--- src/rtl/match_sequencer_if.sv ---
// rtl/match_sequencer_if.sv - signal bundle between the Pong game core and the match sequencer
//
// Purpose: carries the player controls, the goal pulses and the match status
//          between the Pong core and match_sequencer.
// Parameter: WIN_SCORE sets the score width. It must match the sequencer's WIN_SCORE.
// Signals:
//   start_btn            raw start button, asynchronous to clk
//   pause_btn            raw pause button, asynchronous to clk
//                        (present only with MATCH_SEQUENCER_PAUSE_EN)
//   goal_1 / goal_2      one-cycle goal pulses from the game core
//   game_run             game core may advance ball and paddles
//   ball_reset           one-cycle recentre pulse to the game core
//   serve_dir            0 = serve left (player 1), 1 = serve right (player 2)
//   score_1 / score_2    player scores
//   winner               00 none, 01 player 1, 10 player 2
// Modports: master = core/board side, slave = sequencer side.
// Macro: MATCH_SEQUENCER_PAUSE_EN adds pause_btn.
interface match_sequencer_if #(
  parameter int WIN_SCORE = 5
) ();
  localparam int SCORE_W = $clog2(WIN_SCORE + 1);

  logic               start_btn;
  logic               goal_1;
  logic               goal_2;
  logic               game_run;
  logic               ball_reset;
  logic               serve_dir;
  logic [SCORE_W-1:0] score_1;
  logic [SCORE_W-1:0] score_2;
  logic [1:0]         winner;
`ifdef MATCH_SEQUENCER_PAUSE_EN
  logic               pause_btn;

  modport master (
    output start_btn, pause_btn, goal_1, goal_2,
    input  game_run, ball_reset, serve_dir, score_1, score_2, winner
  );
  modport slave (
    input  start_btn, pause_btn, goal_1, goal_2,
    output game_run, ball_reset, serve_dir, score_1, score_2, winner
  );
`else
  modport master (
    output start_btn, goal_1, goal_2,
    input  game_run, ball_reset, serve_dir, score_1, score_2, winner
  );
  modport slave (
    input  start_btn, goal_1, goal_2,
    output game_run, ball_reset, serve_dir, score_1, score_2, winner
  );
`endif
endinterface

--- src/rtl/match_sequencer.sv ---
// rtl/match_sequencer.sv - Pong match-level state machine (serve, play, score, winner)
//
// Purpose: gates the game core with game_run and recentres the ball before
//          every serve. It also counts goals and declares a winner at WIN_SCORE.
//          A start press begins or restarts a match.
// Parameters:
//   WIN_SCORE              points needed to win (>= 1)
//   SERVE_DELAY_IN_CLOCKS  SERVE hold length in cycles (>= 1)
// Ports:
//   clk   system clock
//   rst   asynchronous, active-low reset
//   bus   match_sequencer_if.slave:
//         inputs  start_btn, goal_1, goal_2 (and pause_btn)
//         outputs game_run, ball_reset, serve_dir, score_1, score_2, winner
// Macro: MATCH_SEQUENCER_PAUSE_EN adds pause_btn and a PAUSED state.
//        A pause press in PLAY freezes the game. A second press resumes it
//        without a new serve.
module match_sequencer #(
  parameter int WIN_SCORE             = 5,
  parameter int SERVE_DELAY_IN_CLOCKS = 50_000_000
) (
  input  logic                clk,
  input  logic                rst,
  match_sequencer_if.slave    bus
);
  localparam int SCORE_W = $clog2(WIN_SCORE + 1);
  localparam int CNT_W   = $clog2(SERVE_DELAY_IN_CLOCKS + 1);
  localparam logic [CNT_W-1:0]   SERVE_LAST = CNT_W'(SERVE_DELAY_IN_CLOCKS - 1);
  localparam logic [SCORE_W-1:0] WIN_VAL    = SCORE_W'(WIN_SCORE);

  typedef enum logic [2:0] {
    S_IDLE,
    S_SERVE,
    S_PLAY,
`ifdef MATCH_SEQUENCER_PAUSE_EN
    S_PAUSED,
`endif
    S_GAME_OVER
  } state_t;

  state_t             state;
  logic [CNT_W-1:0]   serve_cnt;
  logic               game_run_q;
  logic               ball_reset_q;
  logic               serve_dir_q;
  logic [SCORE_W-1:0] score_1_q;
  logic [SCORE_W-1:0] score_2_q;
  logic [1:0]         winner_q;

  // [0],[1] form the synchronizer. [2] holds the previous synchronized level.
  // The rising-edge pulse is registered once more before the FSM sees it, so
  // a press acts three edges after the edge that first samples it.
  logic [2:0] start_sync;
  logic       start_pulse_q;

  always_ff @(posedge clk or negedge rst) begin
    if (!rst) begin
      start_sync    <= '0;
      start_pulse_q <= 1'b0;
    end else begin
      start_sync    <= {start_sync[1:0], bus.start_btn};
      start_pulse_q <= start_sync[1] & ~start_sync[2];
    end
  end

`ifdef MATCH_SEQUENCER_PAUSE_EN
  logic [2:0] pause_sync;
  logic       pause_pulse_q;

  always_ff @(posedge clk or negedge rst) begin
    if (!rst) begin
      pause_sync    <= '0;
      pause_pulse_q <= 1'b0;
    end else begin
      pause_sync    <= {pause_sync[1:0], bus.pause_btn};
      pause_pulse_q <= pause_sync[1] & ~pause_sync[2];
    end
  end
`endif

  logic [SCORE_W-1:0] score_1_inc;
  logic [SCORE_W-1:0] score_2_inc;

  always_comb begin
    score_1_inc = score_1_q + SCORE_W'(1);
    score_2_inc = score_2_q + SCORE_W'(1);
  end

  always_ff @(posedge clk or negedge rst) begin
    if (!rst) begin
      state        <= S_IDLE;
      serve_cnt    <= '0;
      game_run_q   <= 1'b0;
      ball_reset_q <= 1'b0;
      serve_dir_q  <= 1'b0;
      score_1_q    <= '0;
      score_2_q    <= '0;
      winner_q     <= 2'b00;
    end else begin
      ball_reset_q <= 1'b0;
      case (state)
        S_IDLE, S_GAME_OVER: begin
          game_run_q <= 1'b0;
          if (start_pulse_q) begin
            score_1_q    <= '0;
            score_2_q    <= '0;
            winner_q     <= 2'b00;
            serve_dir_q  <= 1'b0;
            serve_cnt    <= '0;
            ball_reset_q <= 1'b1;
            state        <= S_SERVE;
          end
        end

        S_SERVE: begin
          if (serve_cnt == SERVE_LAST) begin
            game_run_q <= 1'b1;
            state      <= S_PLAY;
          end else begin
            serve_cnt <= serve_cnt + CNT_W'(1);
          end
        end

        S_PLAY: begin
          // Simultaneous goals cancel each other out. Play continues untouched.
          if (bus.goal_1 && !bus.goal_2) begin
            score_1_q   <= score_1_inc;
            serve_dir_q <= 1'b1;
            game_run_q  <= 1'b0;
            if (score_1_inc == WIN_VAL) begin
              winner_q <= 2'b01;
              state    <= S_GAME_OVER;
            end else begin
              serve_cnt    <= '0;
              ball_reset_q <= 1'b1;
              state        <= S_SERVE;
            end
          end else if (bus.goal_2 && !bus.goal_1) begin
            score_2_q   <= score_2_inc;
            serve_dir_q <= 1'b0;
            game_run_q  <= 1'b0;
            if (score_2_inc == WIN_VAL) begin
              winner_q <= 2'b10;
              state    <= S_GAME_OVER;
            end else begin
              serve_cnt    <= '0;
              ball_reset_q <= 1'b1;
              state        <= S_SERVE;
            end
          end
`ifdef MATCH_SEQUENCER_PAUSE_EN
          else if (pause_pulse_q) begin
            game_run_q <= 1'b0;
            state      <= S_PAUSED;
          end
`endif
        end

`ifdef MATCH_SEQUENCER_PAUSE_EN
        S_PAUSED: begin
          if (pause_pulse_q) begin
            game_run_q <= 1'b1;
            state      <= S_PLAY;
          end
        end
`endif

        default: begin
          game_run_q <= 1'b0;
          state      <= S_IDLE;
        end
      endcase
    end
  end

  assign bus.game_run   = game_run_q;
  assign bus.ball_reset = ball_reset_q;
  assign bus.serve_dir  = serve_dir_q;
  assign bus.score_1    = score_1_q;
  assign bus.score_2    = score_2_q;
  assign bus.winner     = winner_q;

endmodule
--- src/flat_wrapper.sv ---
// flat-port wrapper written by rule: the top's interface ports become plain ports
module match_sequencer_flat 
#(
  parameter int WIN_SCORE             = 5,
  parameter int SERVE_DELAY_IN_CLOCKS = 50_000_000
)
  (clk, rst, bus_start_btn, bus_goal_1, bus_goal_2, bus_game_run, bus_ball_reset, bus_serve_dir, bus_score_1, bus_score_2, bus_winner);
  match_sequencer_if #(.WIN_SCORE(WIN_SCORE)) bus_i ();
  input  logic clk;
  input  logic rst;
  input wire logic [$bits(bus_i.start_btn)-1:0] bus_start_btn;
  input wire logic [$bits(bus_i.goal_1)-1:0] bus_goal_1;
  input wire logic [$bits(bus_i.goal_2)-1:0] bus_goal_2;
  output wire logic [$bits(bus_i.game_run)-1:0] bus_game_run;
  output wire logic [$bits(bus_i.ball_reset)-1:0] bus_ball_reset;
  output wire logic [$bits(bus_i.serve_dir)-1:0] bus_serve_dir;
  output wire logic [$bits(bus_i.score_1)-1:0] bus_score_1;
  output wire logic [$bits(bus_i.score_2)-1:0] bus_score_2;
  output wire logic [$bits(bus_i.winner)-1:0] bus_winner;
  assign bus_i.start_btn = bus_start_btn;
  assign bus_i.goal_1 = bus_goal_1;
  assign bus_i.goal_2 = bus_goal_2;
  assign bus_game_run = bus_i.game_run;
  assign bus_ball_reset = bus_i.ball_reset;
  assign bus_serve_dir = bus_i.serve_dir;
  assign bus_score_1 = bus_i.score_1;
  assign bus_score_2 = bus_i.score_2;
  assign bus_winner = bus_i.winner;
  match_sequencer #(.WIN_SCORE(WIN_SCORE), .SERVE_DELAY_IN_CLOCKS(SERVE_DELAY_IN_CLOCKS)) u_core (.clk(clk), .rst(rst), .bus(bus_i));
endmodule
--- config.mk ---
export PLATFORM = ihp-sg13g2
export DESIGN_NAME = match_sequencer_flat
export DESIGN_NICKNAME = d
export VERILOG_FILES = /design/src/rtl/match_sequencer_if.sv /design/src/rtl/match_sequencer.sv /design/src/flat_wrapper.sv
export SDC_FILE = /design/constraint.sdc
export NUM_CORES = 1
export LEC_CHECK = 0
export BUFFER_PORTS_ARGS = -buffer_cell sg13g2_buf_2
export CAP_MARGIN = 10
export CORE_ASPECT_RATIO = 1.5
export CORE_MARGIN = 24
export CORE_UTILIZATION = 28
export CTS_CLUSTER_DIAMETER = 40
export DETAILED_ROUTE_END_ITERATION = 7
export PLACE_DENSITY = 0.43
export SLEW_MARGIN = 25
export SYNTH_ARGS = -nofsm -noshare
export SYNTH_HDL_FRONTEND = slang
export SYNTH_SLANG_ARGS = --single-unit
--- constraint.sdc ---
create_clock -name clk -period 3.1 [get_ports clk]
set_clock_uncertainty 0.1 [all_clocks]
set_input_delay 0.155 -clock clk [delete_from_list [all_inputs] [get_ports clk]]
set_output_delay 0.155 -clock clk [all_outputs]
set_load 0.005 [all_outputs]
# Word level (Yosys, flattened, before mapping)
# Index checks and enable logic that the tools add are counted.
[op_classes]
mux = 39
add_sub_neg = 3
n_eq_ne = 17
bitwise_logic = 2
n_reduce_logical = 15
[op_table]
columns = ["op", "n"]
rows = [
  ["26-bit 2-to-1 mux", 6],
  ["26-bit one-hot mux with 3 select lines", 1],
  ["26-bit by 1-bit adder with 26-bit output, second input constant", 1],
  ["26-bit equality test, second input constant", 1],
  ["3-bit 2-to-1 mux", 8],
  ["2-bit 2-to-1 mux", 7],
  ["3-bit one-hot mux with 2 select lines", 2],
  ["1-bit 2-to-1 mux", 10],
  ["3-bit one-hot mux with 3 select lines", 1],
  ["3-bit AND reduction", 3],
  ["2-bit by 1-bit inequality test with 1-bit output, second input constant", 4],
  ["3-bit by 1-bit adder with 3-bit output, second input constant", 2],
  ["3-bit by 2-bit equality test with 1-bit output, second input constant", 2],
  ["3-bit equality test, second input constant", 2],
  ["3-bit by 1-bit inequality test with 1-bit output, second input constant", 2],
  ["3-bit inequality test, second input constant", 2],
  ["1-bit one-hot mux with 2 select lines", 3],
  ["6-bit AND reduction", 1],
  ["5-bit AND reduction", 1],
  ["2-bit inequality test, second input constant", 2],
  ["2-bit one-hot mux with 2 select lines", 1],
  ["4-bit AND reduction", 1],
  ["3-bit by 1-bit equality test with 1-bit output, second input constant", 1],
  ["3-bit zero test", 1],
  ["other kinds (9)", 11],
]
[totals]
word_cells = 86
regBits = 44
input_bits = 5
out_inout_bits = 11

# Depth between registers and ports, before layout
# Gate-level depths: netlist of run 1.
[logic_depth]
word_depth = 6
depth_mapped = 9
depth_no_buf = 6

# Worst setup path before layout of run 1
# No wires, ideal clock.
[synth_path]
path_type = "register -> register"
from = "register u_core.serve_cnt[2]"
to = "register u_core.serve_cnt[24]"
synth_period_minus_slack_ns = 1.535
stages_incl_launch_ff = 7
arrival_ns = 1.313
setup_time_ns = 0.122
t_required_ns = 2.878
setup_slack_ns = 1.565
n_path_buf = 0
cell_sequence = "dfrbpq_1 -> and4_1 -> nand4_1 -> nor4_2 -> nor2_2 -> and2_1 -> mux2_1"
[synth_via]
elab_chain_len = 3
elab_cells_between_ends = 6
classes_between = "add/sub (1); eq/ne (2); mux (2); reduce/logical (1)"
[synth_rtl]
columns = ["element", "line", "source"]
rows = [
  ["from (decl)", "match_sequencer.sv:42", "logic [CNT_W-1:0] serve_cnt;"],
  ["from (signal assigned)", "match_sequencer.sv:120", "serve_cnt <= serve_cnt + CNT_W'(1);"],
  ["26-bit by 1-bit adder with 26-bit output or 26-bit equality test (tied branches)", "match_sequencer.sv:120, match_sequencer.sv:116", ""],
  ["26-bit 2-to-1 mux or 2-bit inequality test (tied branches)", "n/a", ""],
  ["26-bit one-hot mux with 3 select lines or 6-bit AND reduction (tied branches)", "n/a", ""],
]
# Parallel ways exist; a longest one is shown, timed or not. The select of a mux whose other input is x is not followed.
# A chain may end at the register's enable or synchronous reset.

# Worst setup path after layout of run 1
[layout_path]
from = "register u_core.state[0]"
to = "register u_core.serve_cnt[25]"
[layout_via]
elab_chain_len = 4
elab_cells_between_ends = 13
classes_between = "eq/ne (8); mux (1); reduce/logical (4)"
[layout_rtl]
columns = ["element", "line", "source"]
rows = [
  ["from (decl)", "match_sequencer.sv:41", "state_t state;"],
  ["from (signal assigned)", "match_sequencer.sv:91", "state <= S_IDLE;"],
  ["from (signal assigned)", "match_sequencer.sv:111", "state <= S_SERVE;"],
  ["from (signal assigned)", "match_sequencer.sv:118", "state <= S_PLAY;"],
  ["3-bit by 2-bit equality test with 1-bit output or 3-bit zero test (tied branches)", "match_sequencer.sv:101", "case (state)"],
  ["2-bit OR reduction", "match_sequencer.sv:101", ""],
  ["2-bit by 1-bit inequality test with 1-bit output (no source line) or 3-bit nonzero test (tied branches)", "n/a", ""],
  ["6-bit AND reduction (no source line)", "n/a", ""],
]
# Parallel ways exist; a longest one is shown, timed or not.

==> results.toml, run 1 <==
[route]
vias = 2003
wirelength_um = 8270
ant_nets = 0
post_drt_wl_per_cell_um = 27.6
drtIter0Drc = 89
dr.pass1.iters = 4
vias_per_cell = 6.68
drc = 0

[yosys]
yosys.area.top_type = "dfrbpq_1"
syn_nets = 269
syn_area_mm2 = 0.00421
synthCells = 264
yosys-top-cells-area = "dfrbpq_1 (50%), o21ai_1 (5.4%), a21oi_1 (4.5%)"
synth-seq-cells = 43
synth.distinct_cells = 31
yosysSeqAreaShare_pct = 50.0
synth_top_area_share_pct = 50.0
yosys_warnings = 1
syn_area_per_cell_um2 = 16.0

[layout]
final_common_cell = "dfrbpq_1"
fin_util_pct = 31.6
layout_common_cells = "dfrbpq_1 (43), nor2_1 (26), o21ai_1 (25), nand2_1 (24), a21oi_1 (21)"
drive_above_1_share_pct = 10.3
fin_cells = 300
nets = 302
design_area_mm2 = 0.00465
n_antenna_cell = 0
syn_to_final_growth_pct = 10.3

[power]
power_frac_seq_pct = 61.3
power_frac_comb_pct = 14.2
p_per_area_mw_per_mm2 = 320
leakagePower_nw = 646
ir_worst_vdd_mv = 1.60
swShare_pct = 22.4
p_int_mw = 1.15
p_switching_mw = 0.333
p_clk_share_pct = 24.5
total_power_mw = 1.49

[sta]
period_minus_slack_ns = 1.97
drv_fanout = 0
fin_setup_tns_ns = 0
finalCritPeriodShare_pct = 63.7
final-hold-violation-count = 0
whs_ns = 0.0924
setup_ws_ns = 1.13
timing.fmax_mhz = 507
rsz0062_at_grt = "false"
drv_slew = 0
setup_viol = 0
slew_headroom_pct = 74.8
tightest_slew_ns = 0.633

[die]
fp.dieW_um = 148
die_y_um = 198
tap_cells = 0
rows = 39
dieArea_mm2 = 0.0294
ioPinCount = 16
coreArea_mm2 = 0.0147
start_util_pct = 28.6

[clocking]
cts_buffers = 9
postCtsSetupBuffers = 0
root_buffer = "buf_8"
clock-sinks = 43
clockBufferDepth = 2
cts_tree = "done"
clk_latency_ns = 0.18
cts.htree.levels = 3
path_clk_slew_ns = 0.03

[place]
dp_hpwl_um = 6360
dp.cells = 285
post-place-ws_ns = 1.11
place_congestion = 0.482
io_buffer_count = 15
dpl_cell_area_mm2 = 0.00439

[worst_hold_path]
worstHoldPathType = "reg -> reg"

[global_route]
grt_pass1_wl_um = 13400
first_global_vias = 2051
antenna_found_initial = 0
grt_start_max_net_pins = 9
gr-total-overflow = 0
track_usage_pct = 4.20

[setup_path]
arrival_ns = 1.94
cp.required_ns = 3.06
crit_path_end_kind = "flop"
critPathKind = "reg -> reg"
critPathLaunchType = "flop"
crit_fanout = 8

[run_status]
outcome = "completed"

[flow_run]
cap_violations = 0
-- final cells by class --
type	instances	area (um^2)
repair buffers	30	254
multi-input cells	203	1990
fillers	986	10100
clock inverters	5	27.2
clock buffers	9	212
flip-flops and latches	43	2110
inverters	10	54.4
-- metal layers --
layer   up-vias  track usage (%)  routed length [um]
Metal1     1045                -                   -
Metal2      942             11.5                4930
Metal3       16             5.89                3280
Metal4        0                0                  63
Metal5        -                0                   0
-- registers in the layout, summed over array words and instances, names as in the netlist --
signal                 flops
u_core.bus.ball_reset      1
u_core.bus.game_run        1
u_core.bus.score_1         3
u_core.bus.score_2         3
u_core.bus.serve_dir       1
u_core.bus.winner          2
u_core.serve_cnt          26
u_core.start_pulse_q       1
u_core.start_sync          3
u_core.state               2
-- path summary, 6_finish.rpt --
kind                            cells after the start               endpoint                 start  slack [ns]
worst max register to register                      8   u_core.serve_cnt[25]       u_core.state[0]        1.13
worst min register to register                      0   u_core.start_sync[1]  u_core.start_sync[0]        0.09
min in group asynchronous                           1   u_core.serve_cnt[11]                   rst        0.12
max in group asynchronous                           4  u_core.bus.score_1[0]                   rst        2.07
worst max-delay path                                8   u_core.serve_cnt[25]       u_core.state[0]        1.13
worst min-delay path                                0   u_core.start_sync[1]  u_core.start_sync[0]        0.09
-- cell usage after synthesis --
cell type and n:
a21o_1 6, a21oi_1 21, a221oi_1 2, a22oi_1 2, and2_1 7, and3_1 3, and4_1 3, buf_1 7
buf_2 1, dfrbpq_1 43, inv_1 10, mux2_1 2, mux2_2 1, nand2_1 24, nand2b_1 9, nand3_1 16
nand3b_1 2, nand4_1 10, nor2_1 26, nor2_2 1, nor2b_1 9, nor3_1 8, nor4_1 9, nor4_2 4
o21ai_1 25, or2_1 2, or3_1 3, or3_2 1, or4_1 2, xnor2_1 3, xor2_1 2
-- timing repair --
item / in CTS / in global routing
hold buffers: 1 / 0
endpoints found under the hold margin: 1 / 0
gates resized for setup: 0 / 0
-- critical path: stages (launching register included) --
cell and delay, ns:
dfrbpq_1 0.22, buf_1 0.14, nand2b_1 0.24, and3_1 0.19, a221oi_1 0.42, inv_1 0.18, buf_1 0.19, nor2_1 0.08
mux2_1 0.10
-- power groups by stage --
stage / registers [mW] / clock network (mW) / logic (mW)
global placement: 0.920 / 0 / 0.206
finish: 0.913 / 0.365 / 0.211
floorplan: 0.902 / 0 / 0.150
global route: 0.922 / 0.401 / 0.240
detailed placement: 0.920 / 0 / 0.208
CTS: 0.913 / 0.378 / 0.211
-- cell families (layout without fill, tap and decap cells) --
kind of cell | count (synthesis) | after routing | synth area share (%)
simple gates | 139 | 139 | 31.3
compound gates | 56 | 56 | 12.9
flops | 43 | 43 | 50.0
buf+inv | 18 | 54 | 2.71
xor+xnor | 5 | 5 | 1.72
mux | 3 | 3 | 1.34
Power figures use the tool's default switching activity.
==> run 2, diff against run 1 <==
Settings changed: PLACE_DENSITY 0.43 to 0.45.
Clock period 3.1 ns to 1.7 ns, I/O delays scaled along.
==> run 2 against run 1 <==
Via count is 4.4% higher. Critical path depth unchanged. Combinational power is 100% higher. Wire length is 5.8% higher. Utilization is 1.5 points higher. Non-clock buffer count rose by 27. Total power up 84%. Clock-buffer cell count is the same. Worst setup slack lost 1.0 ns. Flip-flop and latch count stayed put. Clock power rose by 85%. Sequential power is 80% higher.
==> results.toml, run 2 (same netlist as run 1, synthesis figures left out) <==
[clocking]
cts.htree.levels = 3
root_buffer = "buf_8"
cts_buffers = 9
clockBufferDepth = 2
clock-sinks = 43
clk_latency_ns = 0.18
path_clk_slew_ns = 0.03
cts_tree = "done"

[sta]
tightest_slew_ns = 0.439
slew_headroom_pct = 82.5
drv_fanout = 0
rsz0062_at_grt = "false"
fin_setup_tns_ns = 0
period_minus_slack_ns = 1.59
drv_slew = 0
setup_viol = 0
timing.fmax_mhz = 631
final-hold-violation-count = 0
finalCritPeriodShare_pct = 93.3

[worst_hold_path]
worstHoldPathType = "in -> async"

[power]
p_per_area_mw_per_mm2 = 563
ir_worst_vdd_mv = 4.26
total_power_mw = 2.74
leakagePower_nw = 630

[setup_path]
arrival_ns = 1.54
max_stage_delay_ns = 0.24
cp.required_ns = 1.65
critPathLaunchType = "flop"
crit_path_end_kind = "flop"
r2r_cells = 8
slowest_stage = "dfrbpq_1"
rrSetupSlack_ns = 0.11
rr_startpoint = "u_core.serve_cnt[2]"
crit_fanout = 7
r2r-end = "u_core.serve_cnt[6]"
path_cells = "and4_1, nand4_1, buf_1, nor4_2, buf_1, nor4_2, a21oi_1, nand2b_1"
critPathKind = "reg -> reg"

[layout]
syn_to_final_growth_pct = 15.6
n_antenna_cell = 0
seq_area_mm2 = 0.00211
top_register = "u_core.serve_cnt"
fin_util_pct = 33.1
fill_cells = 990
multi_input_area_mm2 = 0.00200
nets = 329
largest_reg_flops = 26
final_common_cell = "dfrbpq_1"
drive_above_1_share_pct = 11.0
layout_common_cells = "dfrbpq_1 (43), buf_1 (37), nor2_1 (26), o21ai_1 (25), nand2_1 (24)"

[route]
wirelength_um = 8750
ant_nets = 0
vias = 2091
dr.pass1.iters = 4
drtIter0Drc = 85
drc = 0
vias_per_cell = 6.39
post_drt_wl_per_cell_um = 26.8

[run_status]
outcome = "completed"

[global_route]
grt_pass1_wl_um = 14000
track_usage_pct = 4.33
gr-total-overflow = 0
first_global_vias = 2131
grt_start_max_net_pins = 9
antenna_found_initial = 0

[die]
start_util_pct = 28.6
coreArea_mm2 = 0.0147
tap_cells = 0
rows = 39
ioPinCount = 16
die_y_um = 198
fp.dieW_um = 148
dieArea_mm2 = 0.0294

[flow_run]
cap_violations = 0

[place]
dp_hpwl_um = 6600
io_buffer_count = 15
place_congestion = 0.484
run 2: what timing repair did:
item | CTS | global route
hold buffers | 1 | 0
gates resized for setup | 0 | 2
hold endpoints to repair | 1 | 0
setup buffers | 0 | 3
endpoints found under the setup margin | 0 | 10
run 2: worst max-delay path by stage:
stage	startpoint	endpoint	cells past startpoint
2_1_floorplan	u_core.serve_cnt[2]	u_core.serve_cnt[24]	6
3_3_place_gp	u_core.serve_cnt[7]	u_core.serve_cnt[19]	7
3_5_place_dp	u_core.serve_cnt[2]	u_core.serve_cnt[19]	7
4_1_cts	u_core.serve_cnt[2]	u_core.serve_cnt[25]	6
5_1_grt	u_core.serve_cnt[2]	u_core.serve_cnt[6]	8
6_report	u_core.serve_cnt[2]	u_core.serve_cnt[6]	8
run 2: worst max-delay path, delay by kind of cell, from the launching register on:
kind                   cells  cell delay, ns
AO/OA/AOI/OAI              1            0.11
AND/OR/NAND/NOR            5            0.71
flip-flops                 1            0.24
buffers and inverters      2            0.30
run 2: stage by stage:
step | cell area, um^2 | cells | hold WS (ns) | setup slack, ns
3_3_place_gp | 4570 | 309 | 0.0776 | 0.0526
3_5_place_dp | 4570 | 309 | 0.0786 | 0.0652
6_report | 4870 | 327 | 0.0664 | 0.114
2_1_floorplan | 4210 | 264 | 0.0172 | 0.165
4_1_cts | 4820 | 324 | 0.0796 | 0.0465
5_1_grt | 4870 | 327 | 0.0804 | 0.0116
run 2: cell type report:
class | instances | area share, %
Sequential cell | 43 | 43.2
Multi-Input combinational cell | 203 | 41.1
Timing Repair Buffer | 57 | 9.61
Clock buffer | 9 | 4.36
Inverter | 10 | 1.12
Clock inverter | 5 | 0.559
run 2: layer usage:
| layer | part of all wire, % | track usage [%] | routed length, um |
|---|---|---|---|
| Metal2 | 59 | 12.1 | 5170 |
| Metal4 | 1.3 | 0 | 117 |
| Metal5 | 0 | 0 | 0 |
| Metal3 | 40 | 5.95 | 3470 |
run 2: report_power, final:
| part | switching, mW | total (mW) | internal, mW |
|---|---|---|---|
| clock network | 0.277 | 0.676 | 0.398 |
| registers | 0.0837 | 1.64 | 1.55 |
| logic | 0.257 | 0.428 | 0.172 |
| total | 0.618 | 2.74 | 2.12 |
==> run 3, diff against run 2 <==
Settings changed: CELL_PAD_IN_SITES_DETAIL_PLACEMENT from default to 1, CELL_PAD_IN_SITES_GLOBAL_PLACEMENT from default to 1, PLACE_DENSITY 0.45 to default, PLACE_DENSITY_LB_ADDON from default to 0.1.
==> run 3 against run 2 <==
Sequential power is essentially flat. Die area is the same. Cell count grew 3.1%. Fmax shrank 1.7%. Via count grew 2.0%. Combinational power grew 7.7%. Final area grew 1.2%. First-iteration DRC count grew 32%. Total power grew 0.87%. Flip-flop and latch count is the same. Sequential share of layout area shrank 0.53 points. Clock power is essentially flat.
==> results.toml, run 3 (same netlist as run 1, synthesis figures left out) <==
[global_route]
grt_pass1_wl_um = 15400
first_global_vias = 2275
gr-total-overflow = 0
track_usage_pct = 4.86
antenna_found_initial = 0
grt_start_max_net_pins = 9

[layout]
top_register = "u_core.serve_cnt"
syn_to_final_growth_pct = 17.1
largest_reg_flops = 26
drive_above_1_share_pct = 11.9
design_area_mm2 = 0.00493
fin_cells = 337
n_antenna_cell = 0
layout_common_cells = "buf_1 (43), dfrbpq_1 (43), nor2_1 (26), o21ai_1 (25), nand2_1 (24)"
fill_cells = 1076
nets = 339

[setup_path]
critPathLaunchType = "flop"
r2r_cells = 8
arrival_ns = 1.57
critPathKind = "reg -> reg"
crit_path_end_kind = "flop"
rrSetupSlack_ns = 0.09
cp.required_ns = 1.66
crit_fanout = 7
r2r-end = "u_core.serve_cnt[7]"
rr_startpoint = "u_core.serve_cnt[3]"

[place]
dp_hpwl_um = 7690
place_congestion = 0.486
dp.cells = 320
dpl_cell_area_mm2 = 0.00465
post-place-ws_ns = 0.0510
io_buffer_count = 15

[power]
p_per_area_mw_per_mm2 = 561
leakagePower_nw = 602
ir_worst_vdd_mv = 3.74

[route]
drc = 0
vias = 2133
vias_per_cell = 6.33
ant_nets = 0
drtIter0Drc = 112
dr.pass1.iters = 4
wirelength_um = 9710
post_drt_wl_per_cell_um = 28.8

[sta]
slew_headroom_pct = 82.8
setup_ws_ns = 0.0862
final-hold-violation-count = 0
setup_viol = 0
fin_setup_tns_ns = 0
timing.fmax_mhz = 620
tightest_slew_ns = 0.432
whs_ns = 0.0576
rsz0062_at_grt = "true"
period_minus_slack_ns = 1.61
drv_slew = 0
finalCritPeriodShare_pct = 94.9
drv_fanout = 0

[clocking]
cts.htree.levels = 3
cts_buffers = 9
path_clk_slew_ns = 0.03
clockBufferDepth = 2
root_buffer = "buf_8"
cts_tree = "done"
clock-sinks = 43
clk_latency_ns = 0.18

[worst_hold_path]
worstHoldPathType = "in -> async"

[die]
dieArea_mm2 = 0.0294
fp.dieW_um = 148
die_y_um = 198
tap_cells = 0
rows = 39
ioPinCount = 16
coreArea_mm2 = 0.0147
start_util_pct = 28.6

[run_status]
outcome = "completed"

[flow_run]
cap_violations = 0
[run 3: changes by cell type in the layout (fill, tap and decap cells not counted)]
cell and change:
buf_2 +6, buf_1 +6, buf_4 -2, or3_2 +1, or3_1 -1, nor4_2 -1, nor4_1 +1
[run 3: report_power, final]
part / internal, mW / total, mW / switching, mW
clock: 0.397 / 0.673 / 0.275
combinational: 0.181 / 0.461 / 0.280
sequential: 1.55 / 1.63 / 0.0773
total: 2.13 / 2.76 / 0.632
[run 3: metrics by stage]
stage | util [%] | power [mW]
floorplan | - | 1.92
global placement | 31.6 | 2.10
detailed placement | 31.6 | 2.11
CTS | 33.3 | 2.80
global route | 33.5 | 2.91
finish | 33.5 | 2.76
[run 3: how the worst max path moves through the flow]
stage,from,endpoint,slack (ns),cells past startpoint
after global placement,u_core.serve_cnt[3],u_core.serve_cnt[21],0.08,8
final,u_core.serve_cnt[3],u_core.serve_cnt[7],0.09,8
after CTS,u_core.serve_cnt[3],u_core.serve_cnt[14],0.03,8
after detailed placement,u_core.serve_cnt[3],u_core.serve_cnt[14],0.05,8
after floorplan,u_core.serve_cnt[2],u_core.serve_cnt[24],0.17,6
after global routing,u_core.state[1],u_core.serve_cnt[25],-0.02,5
[run 3: routing by layer]
| layer | routed length [um] | GRT usage (%) |
|---|---|---|
| Metal4 | 273 | 0.234 |
| Metal5 | 0 | 0 |
| Metal2 | 5760 | 13.4 |
| Metal3 | 3680 | 6.57 |
[run 3: cell type report]
class | instances | area [um^2] | area share (%)
Inverter | 10 | 54.4 | 1.10
Timing Repair Buffer | 67 | 537 | 10.9
Sequential cell | 43 | 2110 | 42.7
Clock inverter | 5 | 27.2 | 0.552
Multi-Input combinational cell | 203 | 1990 | 40.4
Clock buffer | 9 | 212 | 4.30
[run 3: worst max-delay path, stage by stage, from the launching register on]
cell and delay, ns:
dfrbpq_1 0.23, and4_1 0.21, nand4_1 0.14, buf_1 0.15, nor4_2 0.19, or3_2 0.18, buf_1 0.13, or3_2 0.10
a21oi_1 0.06
[run 3: repair_timing]
| action | CTS | global route |
|---|---|---|
| gates resized for setup | 0 | 3 |
| hold buffers | 1 | 0 |
| setup endpoints to repair | 0 | 15 |
| setup buffers | 0 | 2 |
| hold endpoints to repair | 1 | 0 |
